File: src/rtl/neopix_byte_tx.sv
// Byte FIFO feeding a WS2812 serialiser: bytes pushed on READY go out MSB-first as
// high/low-coded bit periods, with a latch gap ending each frame.
module neopix_byte_tx #(
  parameter int T0H          = 20,
  parameter int T1H          = 40,
  parameter int TBIT         = 62,
  parameter int RESET_CYCLES = 3000,
  parameter int FIFO_DEPTH   = 16,
  localparam int AW          = $clog2(FIFO_DEPTH)
) (
  input  logic          clk,
  input  logic          rst,
  input  logic [7:0]    DATA,
  input  logic          READY,
  output logic          DOUT,
  output logic          BUSY,
  output logic          FRAME_DONE,
  output logic          OVERFLOW,
  output logic [AW:0]   LEVEL,
  output logic [1:0]    state_dbg
);

  localparam int PW = $clog2(TBIT);
  localparam int GW = $clog2(RESET_CYCLES);

  typedef enum logic [1:0] {
    S_IDLE  = 2'd0,
    S_BIT   = 2'd1,
    S_LATCH = 2'd2
  } state_t;

  state_t          state_q, state_d;
  logic [PW-1:0]   phase_q, phase_d;
  logic [2:0]      bitcnt_q, bitcnt_d;
  logic [7:0]      shreg_q, shreg_d;
  logic [GW-1:0]   gap_q, gap_d;
  logic            sent_q, sent_d;
  logic            frame_done_d;
  logic            dout_d;
  logic            pop;

  logic [7:0]      mem [FIFO_DEPTH];
  logic [AW-1:0]   wr_ptr, rd_ptr;
  logic [AW:0]     level_q;
  logic            full, empty, push;
  logic [7:0]      head;
  logic [PW-1:0]   high_len;

  assign full  = (level_q == (AW+1)'(FIFO_DEPTH));
  assign empty = (level_q == '0);
  assign push  = READY && !full;
  assign head  = mem[rd_ptr];

  // Fullness is judged on the occupancy before this edge, so a same-cycle pop
  // never makes room for the incoming byte.
  always_ff @(posedge clk) begin
    if (push) mem[wr_ptr] <= DATA;
  end

  always_ff @(posedge clk) begin
    if (rst) begin
      wr_ptr   <= '0;
      rd_ptr   <= '0;
      level_q  <= '0;
      OVERFLOW <= 1'b0;
    end else begin
      if (push) wr_ptr <= wr_ptr + 1'b1;
      if (pop)  rd_ptr <= rd_ptr + 1'b1;
      case ({push, pop})
        2'b10:   level_q <= level_q + 1'b1;
        2'b01:   level_q <= level_q - 1'b1;
        default: level_q <= level_q;
      endcase
      if (READY && full) OVERFLOW <= 1'b1;
    end
  end

  always_ff @(posedge clk) begin
    if (rst) begin
      state_q    <= S_LATCH;
      phase_q    <= '0;
      bitcnt_q   <= '0;
      shreg_q    <= '0;
      gap_q      <= '0;
      sent_q     <= 1'b0;
      DOUT       <= 1'b0;
      FRAME_DONE <= 1'b0;
    end else begin
      state_q    <= state_d;
      phase_q    <= phase_d;
      bitcnt_q   <= bitcnt_d;
      shreg_q    <= shreg_d;
      gap_q      <= gap_d;
      sent_q     <= sent_d;
      DOUT       <= dout_d;
      FRAME_DONE <= frame_done_d;
    end
  end

  assign high_len = shreg_q[7] ? PW'(T1H) : PW'(T0H);
  assign dout_d   = (state_q == S_BIT) && (phase_q < high_len);

  always_comb begin
    state_d      = state_q;
    phase_d      = phase_q;
    bitcnt_d     = bitcnt_q;
    shreg_d      = shreg_q;
    gap_d        = gap_q;
    sent_d       = sent_q;
    frame_done_d = 1'b0;
    pop          = 1'b0;
    case (state_q)
      S_IDLE: begin
        if (!empty) begin
          pop      = 1'b1;
          shreg_d  = head;
          bitcnt_d = 3'd7;
          phase_d  = '0;
          state_d  = S_BIT;
        end
      end
      S_BIT: begin
        if (phase_q == PW'(TBIT - 1)) begin
          phase_d = '0;
          if (bitcnt_q != 3'd0) begin
            shreg_d  = {shreg_q[6:0], 1'b0};
            bitcnt_d = bitcnt_q - 3'd1;
          end else if (!empty) begin
            pop      = 1'b1;
            shreg_d  = head;
            bitcnt_d = 3'd7;
          end else begin
            gap_d   = '0;
            sent_d  = 1'b1;
            state_d = S_LATCH;
          end
        end else begin
          phase_d = phase_q + 1'b1;
        end
      end
      S_LATCH: begin
        // Only a gap that follows transmitted data may be cut short; the post-reset
        // gap always runs to completion so the chain is latched before new data.
        if (gap_q == GW'(RESET_CYCLES - 1)) begin
          frame_done_d = sent_q;
          sent_d       = 1'b0;
          state_d      = S_IDLE;
        end else if (sent_q && !empty) begin
          pop      = 1'b1;
          shreg_d  = head;
          bitcnt_d = 3'd7;
          phase_d  = '0;
          state_d  = S_BIT;
        end else begin
          gap_d = gap_q + 1'b1;
        end
      end
      default: state_d = S_LATCH;
    endcase
  end

  assign BUSY      = (state_q != S_IDLE);
  assign LEVEL     = level_q;
  assign state_dbg = state_q;

endmodule

File: config.mk
export PLATFORM = asap7
export DESIGN_NAME = neopix_byte_tx
export DESIGN_NICKNAME = d
export VERILOG_FILES = /design/src/rtl/neopix_byte_tx.sv
export SDC_FILE = /design/constraint.sdc
export NUM_CORES = 1
export LEC_CHECK = 0
export ABC_AREA = 0
export BUFFER_PORTS_ARGS = -buffer_cell BUFx4_ASAP7_75t_R
export CAP_MARGIN = 40
export CORE_ASPECT_RATIO = 0.8
export CORE_MARGIN = 2
export CORE_UTILIZATION = 40
export CORNER = TC
export DETAILED_ROUTE_END_ITERATION = 6
export GPL_TIMING_DRIVEN = 1
export PLACE_DENSITY_LB_ADDON = 0.25
export SYNTH_ARGS = -nofsm -noshare
export SYNTH_HDL_FRONTEND = slang
export SYNTH_SLANG_ARGS = --single-unit
File: constraint.sdc
# times in ps, capacitances in fF
create_clock -name clk -period 600 [get_ports clk]
set_input_delay 90 -clock clk [delete_from_list [all_inputs] [get_ports clk]]
set_output_delay 90 -clock clk [all_outputs]
set_load 1 [all_outputs]
==> impl_metrics.env, run 1 <==
export IMPL_cts_tree="built"
export IMPL_finalSetupTns_ps=0
export IMPL_finClkSkew_ps=7.192
export IMPL_layout_nets=1014
export IMPL_min_path_type="primary input to register"
export IMPL_synth_xor_xnor_area_share=0.008704
export IMPL_die_area_um2=483.0
export IMPL_syn_cell_area_um2=129.0
export IMPL_mostFrequentLayoutCells="DFFHQNx1, AO21x1, NOR2x1, INVx1, NAND2x1"
export IMPL_startpoint_type="register"
export IMPL_post_place_cells=1098
export IMPL_drt_total_wl_um=2498
export IMPL_drt_iter0_drc=221
export IMPL_final_common_cell="DFFHQNx1"
export IMPL_ys_flop_type="DFFHQNx1"
export IMPL_worst_setup_path_type="register to register"
export IMPL_worst_slew_pin_slew_ps=235.6
export IMPL_grt_max_degree=39
export IMPL_routedWlPerCell_um=2.211
export IMPL_seqPwrFrac=0.482
export IMPL_start_util=0.4123
export IMPL_drc=0
export IMPL_max_stage_delay_ps=95
export IMPL_synth_simple_area_share=0.2573
export IMPL_synth_fa_ha_area_frac=0.003165
export IMPL_combPwrFrac=0.202
export IMPL_postCtsSetupBuffers=0
export IMPL_p_switching_mw=0.2848
export IMPL_top_level_ports=22
export IMPL_min_period_ps=500.4
export IMPL_synth_distinct_cells=35
export IMPL_ys_warnings_count=1
export IMPL_syn_avg_cell_area_um2=0.1247
export IMPL_syn_inst=1034
export IMPL_ys_seq_area_frac=0.4069
export IMPL_cts_hold_buf=0
export IMPL_timing_slew_headroom=0.2639
export IMPL_cts_reportedPaths_clkPinSlew_ps=21
export IMPL_outcome="finished clean"
export IMPL_ctsHtreeMaxLevel=4
export IMPL_coreArea_um2=312.9
export IMPL_slew_viol_final=0
export IMPL_ctsResizeCount=0
export IMPL_clock_path_buffers=2
export IMPL_clockPowerShare=0.317
export IMPL_setup_violations=0
export IMPL_fin_worst_hold_slack_ps=20.41
export IMPL_cp_end_kind="register"
export IMPL_grt_total_usage=0.06207
export IMPL_critical_path_required_ps=678
export IMPL_cts_buffers=17
export IMPL_critical_path_cell_chain="INVx1 > OR4x1 > AO31x2 > NAND2x1 > AND2x2 > FAx1 > INVx1 > FAx1 > NAND2x1 > AO21x1 > AND4x1 > AO21x1"
export IMPL_post_route_period_util=0.8340
export IMPL_postRouteAntennaNets=0
export IMPL_rsz0062_at_grt="false"
export IMPL_final_util=0.4319
export IMPL_fin_ws_ps=99.59
export IMPL_numPortBuffers=21
export IMPL_p_leak_nw=123.0
export IMPL_maxCapViolCount=0
export IMPL_internal_power_mw=0.7000
export IMPL_critPathTopFamily="simple AND/OR/NAND/NOR gates"
export IMPL_drive_above_1_share=0.2229
export IMPL_grt_pass1_vias=7316
export IMPL_clk_latency_ps=88
export IMPL_gp_congestion=0.5620
export IMPL_worstPathArrival_ps=579
export IMPL_synth_compound_area_frac=0.2406
export IMPL_pre_cts_ws_ps=99.57
export IMPL_first_pass_iters=4
export IMPL_clockRootBuffer="BUFx4"
export IMPL_final_cells=1130
export IMPL_syn_to_final_growth_pct=4.770
export IMPL_die_h_um=20.06
export IMPL_ir_worst_vdd_mv=2.589
export IMPL_clock_sinks=180
export IMPL_grt_overflow=0
export IMPL_path_buf_inv=2
export IMPL_vias=8566
export IMPL_hold_viol=0
export IMPL_vias_per_cell=7.581
export IMPL_num_antenna_cells=0
export IMPL_grt_first_pass_wirelength_um=3919
export IMPL_fillCellCount=1511
export IMPL_chipWidth_um=24.08
export IMPL_ys_seq_elements=180
export IMPL_crit_slowest_cell="DFFHQNx1"
export IMPL_swShare=0.2892
export IMPL_placement_rows=58
export IMPL_synth_nets=1047
export IMPL_async_flop_share=0
export IMPL_power_density_nw_per_um2=7288
export IMPL_crit_fanout=13
export IMPL_dp_hpwl_um=1666
export IMPL_fmax_mhz=1998
export IMPL_synth_comb_area_leader="simple AND/OR/NAND/NOR gates"
==> cell usage after synthesis, types with 4 or more instances <==
| cell | count | area, um^2 |
|---|---|---|
| DFFHQNx1 | 180 | 52.49 |
| AO21x1 | 126 | 11.02 |
| NOR2x1 | 113 | 9.885 |
| INVx1 | 107 | 4.680 |
| NAND2x1 | 98 | 8.573 |
| OA211x2 | 77 | 8.981 |
| BUFx2 | 64 | 4.666 |
| OR3x1 | 58 | 5.074 |
| OA21x2 | 38 | 3.878 |
| AND3x1 | 27 | 2.362 |
| AND2x2 | 26 | 2.274 |
| AND4x1 | 14 | 1.429 |
| AOI21x1 | 13 | 1.516 |
| OAI21x1 | 13 | 1.516 |
| BUFx3 | 11 | 0.9623 |
| OAI22x1 | 8 | 1.166 |
| OR2x2 | 8 | 0.6998 |
| AO33x2 | 6 | 0.8748 |
| OR4x1 | 6 | 0.6124 |
| XNOR2x2 | 6 | 0.9623 |
| OR5x1 | 5 | 0.5832 |
| AND5x1 | 4 | 0.4666 |
| NAND3x1 | 4 | 0.6415 |
==> worst paths after layout <==
| path | depth (start not counted) | from | end | slack (ps) |
|---|---|---|---|---|
| setup / recovery | 12 | state_dbg[0] | LEVEL[3] | 100 |
| hold / removal | 2 | rst | sent_q | 20 |
| hold reg to reg | 1 | gap_q[6] | gap_q[6] | 61 |
| setup reg to reg | 12 | state_dbg[0] | LEVEL[3] | 100 |
==> registers in the layout, summed over array words and instances, names as in the netlist, named ones only <==
signal and flops:
bitcnt_q 3, OVERFLOW 1, FRAME_DONE 1, rd_ptr 4
state_dbg 2, phase_q 6, mem 128, gap_q 12
wr_ptr 4, shreg_q 8, LEVEL 5, DOUT 1
sent_q 1
==> layer usage <==
layer,up-vias,track usage,wire (um)
M1,3431,-,-
M6,0,0,0
M3,350,0.1079,1084
M2,4751,0.1681,1205
M5,0,0.01144,31
M7,-,0,0
M4,34,0.01615,176
==> logic make-up (layout without fill, tap and decap cells) <==
kind of cell / Yosys count / count (layout)
flip-flops: 180 / 180
buffers and inverters: 185 / 165
AND/OR/NAND/NOR: 367 / 367
XOR/XNOR: 7 / 7
AO/OA/AOI/OAI: 293 / 293
adder cells (fa/ha/maj): 2 / 2
==> power by group through the flow <==
| stage | Combinational, mW | Clock, mW | Sequential, mW |
|---|---|---|---|
| 2_1_floorplan | 0.187 | 0 | 0.478 |
| 3_3_place_gp | 0.199 | 0 | 0.488 |
| 3_5_place_dp | 0.199 | 0 | 0.488 |
| 4_1_cts | 0.200 | 0.316 | 0.475 |
| 5_1_grt | 0.210 | 0.327 | 0.477 |
| 6_report | 0.199 | 0.312 | 0.474 |
==> per-stage QoR <==
stage	total power, mW	instance area (um^2)
detailed placement	0.6866	129.0
global route	1.014	135.1
CTS	0.9904	135.1
floorplan	0.6646	129.0
finish	0.9849	135.1
global placement	0.6864	129.0
==> final cells by class <==
class | instances | area [um^2] | area share
Multi-Input combinational cell | 669 | 65.76 | 0.4866
Sequential cell | 180 | 52.52 | 0.3886
Inverter | 107 | 4.680 | 0.03463
Clock buffer | 20 | 4.214 | 0.03118
Tap cell | 116 | 3.383 | 0.02503
Timing Repair Buffer | 26 | 2.639 | 0.01953
Clock inverter | 12 | 1.954 | 0.01446
Power figures use the tool's default switching activity.
==> inputs of run 2 (changes only) <==
==> constraint.sdc (replaced) <==
# times in ps, capacitances in fF
create_clock -name clk -period 444 [get_ports clk]
set_input_delay 66.6 -clock clk [delete_from_list [all_inputs] [get_ports clk]]
set_output_delay 66.6 -clock clk [all_outputs]
set_load 1 [all_outputs]
==> impl_metrics.env, run 2 (synthesis gave the netlist of run 1 again) <==
export IMPL_regArea_um2=52.52
export IMPL_syn_to_final_growth_pct=6.239
export IMPL_vias=8734
export IMPL_dp_hpwl_um=1678
export IMPL_drt_iter0_drc=188
export IMPL_fmax_mhz=2412
export IMPL_p_leak_nw=126.9
export IMPL_crit_fanout=5
export IMPL_critical_path_required_ps=516
export IMPL_post_route_period_util=0.9338
export IMPL_grt_max_degree=69
export IMPL_top_register="mem"
export IMPL_ir_worst_vdd_mv=3.547
export IMPL_postCtsSetupBuffers=0
export IMPL_cts_tree="built"
export IMPL_finalSetupTns_ps=0
export IMPL_top_level_ports=22
export IMPL_worstPathArrival_ps=487
export IMPL_multiInputGateArea_um2=65.93
export IMPL_rsz0062_at_grt="false"
export IMPL_mostFrequentLayoutCells="DFFHQNx1, AO21x1, NOR2x1, INVx1, NAND2x1"
export IMPL_crit_slowest_cell="DFFHQNx1"
export IMPL_slew_viol_final=0
export IMPL_drt_total_wl_um=2540
export IMPL_hold_viol=0
export IMPL_gp_congestion=0.5497
export IMPL_grt_first_pass_wirelength_um=3946
export IMPL_drc=0
export IMPL_clock_sinks=180
export IMPL_ctsHtreeMaxLevel=4
export IMPL_reg2reg_slack_ps=29
export IMPL_largest_register_ffs=128
export IMPL_finClkSkew_ps=6.293
export IMPL_critPathTopFamily="simple AND/OR/NAND/NOR gates"
export IMPL_die_h_um=20.06
export IMPL_first_pass_iters=4
export IMPL_fillCellCount=1565
export IMPL_final_common_cell="DFFHQNx1"
export IMPL_die_area_um2=483.0
export IMPL_worst_slew_pin_slew_ps=174.5
export IMPL_maxCapViolCount=0
export IMPL_placement_rows=58
export IMPL_pre_cts_ws_ps=32.26
export IMPL_reg_top3="mem: 128 flops, gap_q: 12 flops, shreg_q: 8 flops"
export IMPL_worst_setup_path_type="register to register"
export IMPL_start_util=0.4123
export IMPL_clock_path_buffers=2
export IMPL_cp_end_kind="register"
export IMPL_cts_reportedPaths_clkPinSlew_ps=19
export IMPL_clk_latency_ps=87
export IMPL_min_period_ps=414.6
export IMPL_chipWidth_um=24.08
export IMPL_timing_slew_headroom=0.4548
export IMPL_grt_pass1_vias=7367
export IMPL_path_buf_inv=1
export IMPL_outcome="finished clean"
export IMPL_max_stage_delay_ps=65
export IMPL_routedWlPerCell_um=2.207
export IMPL_clockRootBuffer="BUFx4"
export IMPL_fin_ws_ps=29.37
export IMPL_grt_total_usage=0.06259
export IMPL_setup_violations=0
export IMPL_drive_above_1_share=0.2396
export IMPL_min_path_type="primary input to register"
export IMPL_critical_path_cell_chain="OR2x2 > OR5x1 > AO221x1 > NAND2x1 > AND2x2 > FAx1 > INVx1 > FAx1 > NAND2x1 > AO21x1 > AND4x1 > AO21x1"
export IMPL_cts_buffers=17
export IMPL_grt_overflow=0
export IMPL_power_density_nw_per_um2=9819
export IMPL_postRouteAntennaNets=0
export IMPL_stdcell_area_um2=137.0
export IMPL_startpoint_type="register"
export IMPL_dpl_cell_area_um2=130.9
export IMPL_coreArea_um2=312.9
export IMPL_num_antenna_cells=0
export IMPL_vias_per_cell=7.588
export IMPL_numPortBuffers=21
export IMPL_fin_worst_hold_slack_ps=14.46
export IMPL_layout_nets=1035
run 2: path summary, 6_finish.rpt:
| check | startpoint | to | cells after the start |
|---|---|---|---|
| max reg2reg | phase_q[5] | LEVEL[3] | 12 |
| min | rst | bitcnt_q[1] | 3 |
| max | phase_q[5] | LEVEL[3] | 12 |
| min reg2reg | gap_q[6] | gap_q[6] | 1 |
run 2: where the power goes:
part | switching (mW) | total, mW | internal (mW)
logic | 0.132 | 0.284 | 0.152
registers | 0.0494 | 0.633 | 0.584
clock network | 0.195 | 0.428 | 0.232
total | 0.377 | 1.35 | 0.968
run 2: cell type report:
type	count	share of cell area
timing repair buffer	47	0.03256
clock inverter	10	0.01011
sequential	180	0.3832
tap	116	0.02468
clock buffer	22	0.03415
multi-input combinational	669	0.4811
inverter	107	0.03415
run 2: worst min-delay path: cells and delay by family:
family          cells  cell delay (ps)
compound gates      1                9
buf+inv             2               39
run 2: metal layers:
metal / track usage / vias to the layer above / wire length (um)
M4: 0.01560 / 32 / 181
M5: 0.01095 / 0 / 30
M6: 0 / 0 / 0
M1: - / 3473 / -
M3: 0.1126 / 315 / 1137
M2: 0.1663 / 4914 / 1191
M7: 0 / - / 0
run 2: stage by stage:
stage	util	total power, mW	cells
5_1_grt	0.4380	1.383	1151
3_3_place_gp	0.4184	0.9342	1118
4_1_cts	0.4380	1.351	1151
6_report	0.4380	1.346	1151
2_1_floorplan	-	0.8991	1034
3_5_place_dp	0.4184	0.9346	1118
run 2: what timing repair did:
item                      CTS  global route
hold endpoints to repair    2             0
gates resized for setup     0             0
hold buffers                1             0
==> inputs of run 3 (changes only) <==
--- a/config.mk
+++ b/config.mk
@@ -6,7 +6,7 @@
 export NUM_CORES = 1
 export LEC_CHECK = 0
 export ABC_AREA = 0
-export BUFFER_PORTS_ARGS = -buffer_cell BUFx4_ASAP7_75t_R
+export BUFFER_PORTS_ARGS = -buffer_cell BUFx2_ASAP7_75t_R
 export CAP_MARGIN = 40
 export CORE_ASPECT_RATIO = 0.8
 export CORE_MARGIN = 2
==> constraint.sdc (replaced) <==
# times in ps, capacitances in fF
create_clock -name clk -period 427 [get_ports clk]
set_input_delay 64.05 -clock clk [delete_from_list [all_inputs] [get_ports clk]]
set_output_delay 64.05 -clock clk [all_outputs]
set_load 1 [all_outputs]
==> impl_metrics.env, run 3 (synthesis gave the netlist of run 1 again) <==
export IMPL_rsz0062_at_grt="false"
export IMPL_cts_reportedPaths_clkPinSlew_ps=19
export IMPL_mostFrequentLayoutCells="DFFHQNx1, AO21x1, NOR2x1, INVx1, NAND2x1"
export IMPL_drt_total_wl_um=2551
export IMPL_regArea_um2=52.52
export IMPL_top_register="mem"
export IMPL_swShare=0.2791
export IMPL_startpoint_type="register"
export IMPL_finClkSkew_ps=10.36
export IMPL_clockRootBuffer="BUFx4"
export IMPL_grt_total_usage=0.06344
export IMPL_dp_hpwl_um=1727
export IMPL_final_common_cell="DFFHQNx1"
export IMPL_clockPowerShare=0.324
export IMPL_grt_overflow=0
export IMPL_num_antenna_cells=0
export IMPL_post_route_period_util=0.9648
export IMPL_fin_worst_hold_slack_ps=9.372
export IMPL_min_path_type="primary input to register"
export IMPL_reg_top3="mem: 128 flops, gap_q: 12 flops, shreg_q: 8 flops"
export IMPL_dpl_cell_area_um2=131.1
export IMPL_crit_fanout=5
export IMPL_slew_viol_final=0
export IMPL_die_area_um2=483.0
export IMPL_final_cells=1157
export IMPL_vias_per_cell=7.449
export IMPL_layout_nets=1041
export IMPL_outcome="finished clean"
export IMPL_postCtsSetupBuffers=0
export IMPL_final_util=0.4393
export IMPL_clk_latency_ps=90
export IMPL_cts_hold_buf=1
export IMPL_ctsHtreeMaxLevel=4
export IMPL_post_place_cells=1124
export IMPL_pre_cts_ws_ps=16.35
export IMPL_stdcell_area_um2=137.5
export IMPL_ctsResizeCount=0
export IMPL_vias=8619
export IMPL_p_leak_nw=127.5
export IMPL_worst_slew_pin_slew_ps=176.6
export IMPL_cts_tree="built"
export IMPL_power_total_mw=1.418
export IMPL_chipWidth_um=24.08
export IMPL_maxCapViolCount=0
export IMPL_multiInputGateArea_um2=66.05
export IMPL_placement_rows=58
export IMPL_fillCellCount=1550
export IMPL_min_from="rst"
export IMPL_fmax_mhz=2427
export IMPL_grt_max_degree=30
export IMPL_finalSetupTns_ps=0
export IMPL_grt_first_pass_wirelength_um=3970
export IMPL_combPwrFrac=0.211
export IMPL_internal_power_mw=1.022
export IMPL_p_switching_mw=0.3957
export IMPL_syn_to_final_growth_pct=6.567
export IMPL_first_pass_iters=4
export IMPL_largest_register_ffs=128
export IMPL_critical_path_required_ps=509
export IMPL_r2r_start="phase_q[5]"
export IMPL_postRouteAntennaNets=0
export IMPL_grt_pass1_vias=7342
export IMPL_drive_above_1_share=0.2450
export IMPL_cp_end_kind="register"
export IMPL_worstPathArrival_ps=494
export IMPL_top_level_ports=22
export IMPL_start_util=0.4123
export IMPL_numPortBuffers=21
export IMPL_setup_violations=0
export IMPL_hold_viol=0
export IMPL_worst_setup_path_type="register to register"
export IMPL_coreArea_um2=312.9
export IMPL_clock_sinks=180
export IMPL_clock_path_buffers=2
export IMPL_gp_congestion=0.5534
export IMPL_fin_ws_ps=15.04
export IMPL_routedWlPerCell_um=2.205
export IMPL_drc=0
export IMPL_min_period_ps=412.0
export IMPL_ir_worst_vdd_mv=2.991
export IMPL_startpoint="phase_q[5]"
export IMPL_timing_slew_headroom=0.4480
export IMPL_die_h_um=20.06
export IMPL_seqPwrFrac=0.466
export IMPL_drt_iter0_drc=222
export IMPL_power_density_nw_per_um2=10310
export IMPL_cts_buffers=17
[run 3: cell types whose count changed in the layout (fill, tap and decap cells not counted), sizes merged]
cell | before | now
BUF | 69 | 76
INV | 115 | 114
[run 3: path summary, 6_finish.rpt]
kind	end	slack, ps	cells after the start
worst max register to register	LEVEL[2]	15	11
worst min-delay path	sent_q	9	3
worst max-delay path	LEVEL[2]	15	11
worst min register to register	gap_q[6]	61	1
[run 3: area by class of cell]
class / count / area share
clock inverters: 9 / 0.009758
clock buffers: 23 / 0.03596
well taps: 116 / 0.02461
inverters: 107 / 0.03405
repair buffers: 53 / 0.03309
multi-input cells: 669 / 0.4805
flip-flops and latches: 180 / 0.3821
[run 3: metal layers]
metal	GRT usage	wire, um
M2	0.1771	1291
M3	0.1064	1056
M4	0.01591	168
M5	0.01185	35
M6	0	0
M7	0	0
[run 3: power by group through the flow]
stage               combinational, mW  sequential [mW]  clock [mW]
floorplan                       0.264            0.672           0
global placement                0.298            0.679           0
detailed placement              0.298            0.679           0
CTS                             0.300            0.661       0.464
global route                    0.315            0.663       0.478
finish                          0.299            0.660       0.459
[run 3: critical path, cell delays in order, from the launching register on]
cell,delay [ps]
DFFHQNx1,64
OR2x2,31
OR5x1,54
AO221x1,44
NAND2x2,16
AND2x4,23
FAx1,16
INVx1,27
FAx1,58
INVx1,12
OR3x1,26
OA211x2,35
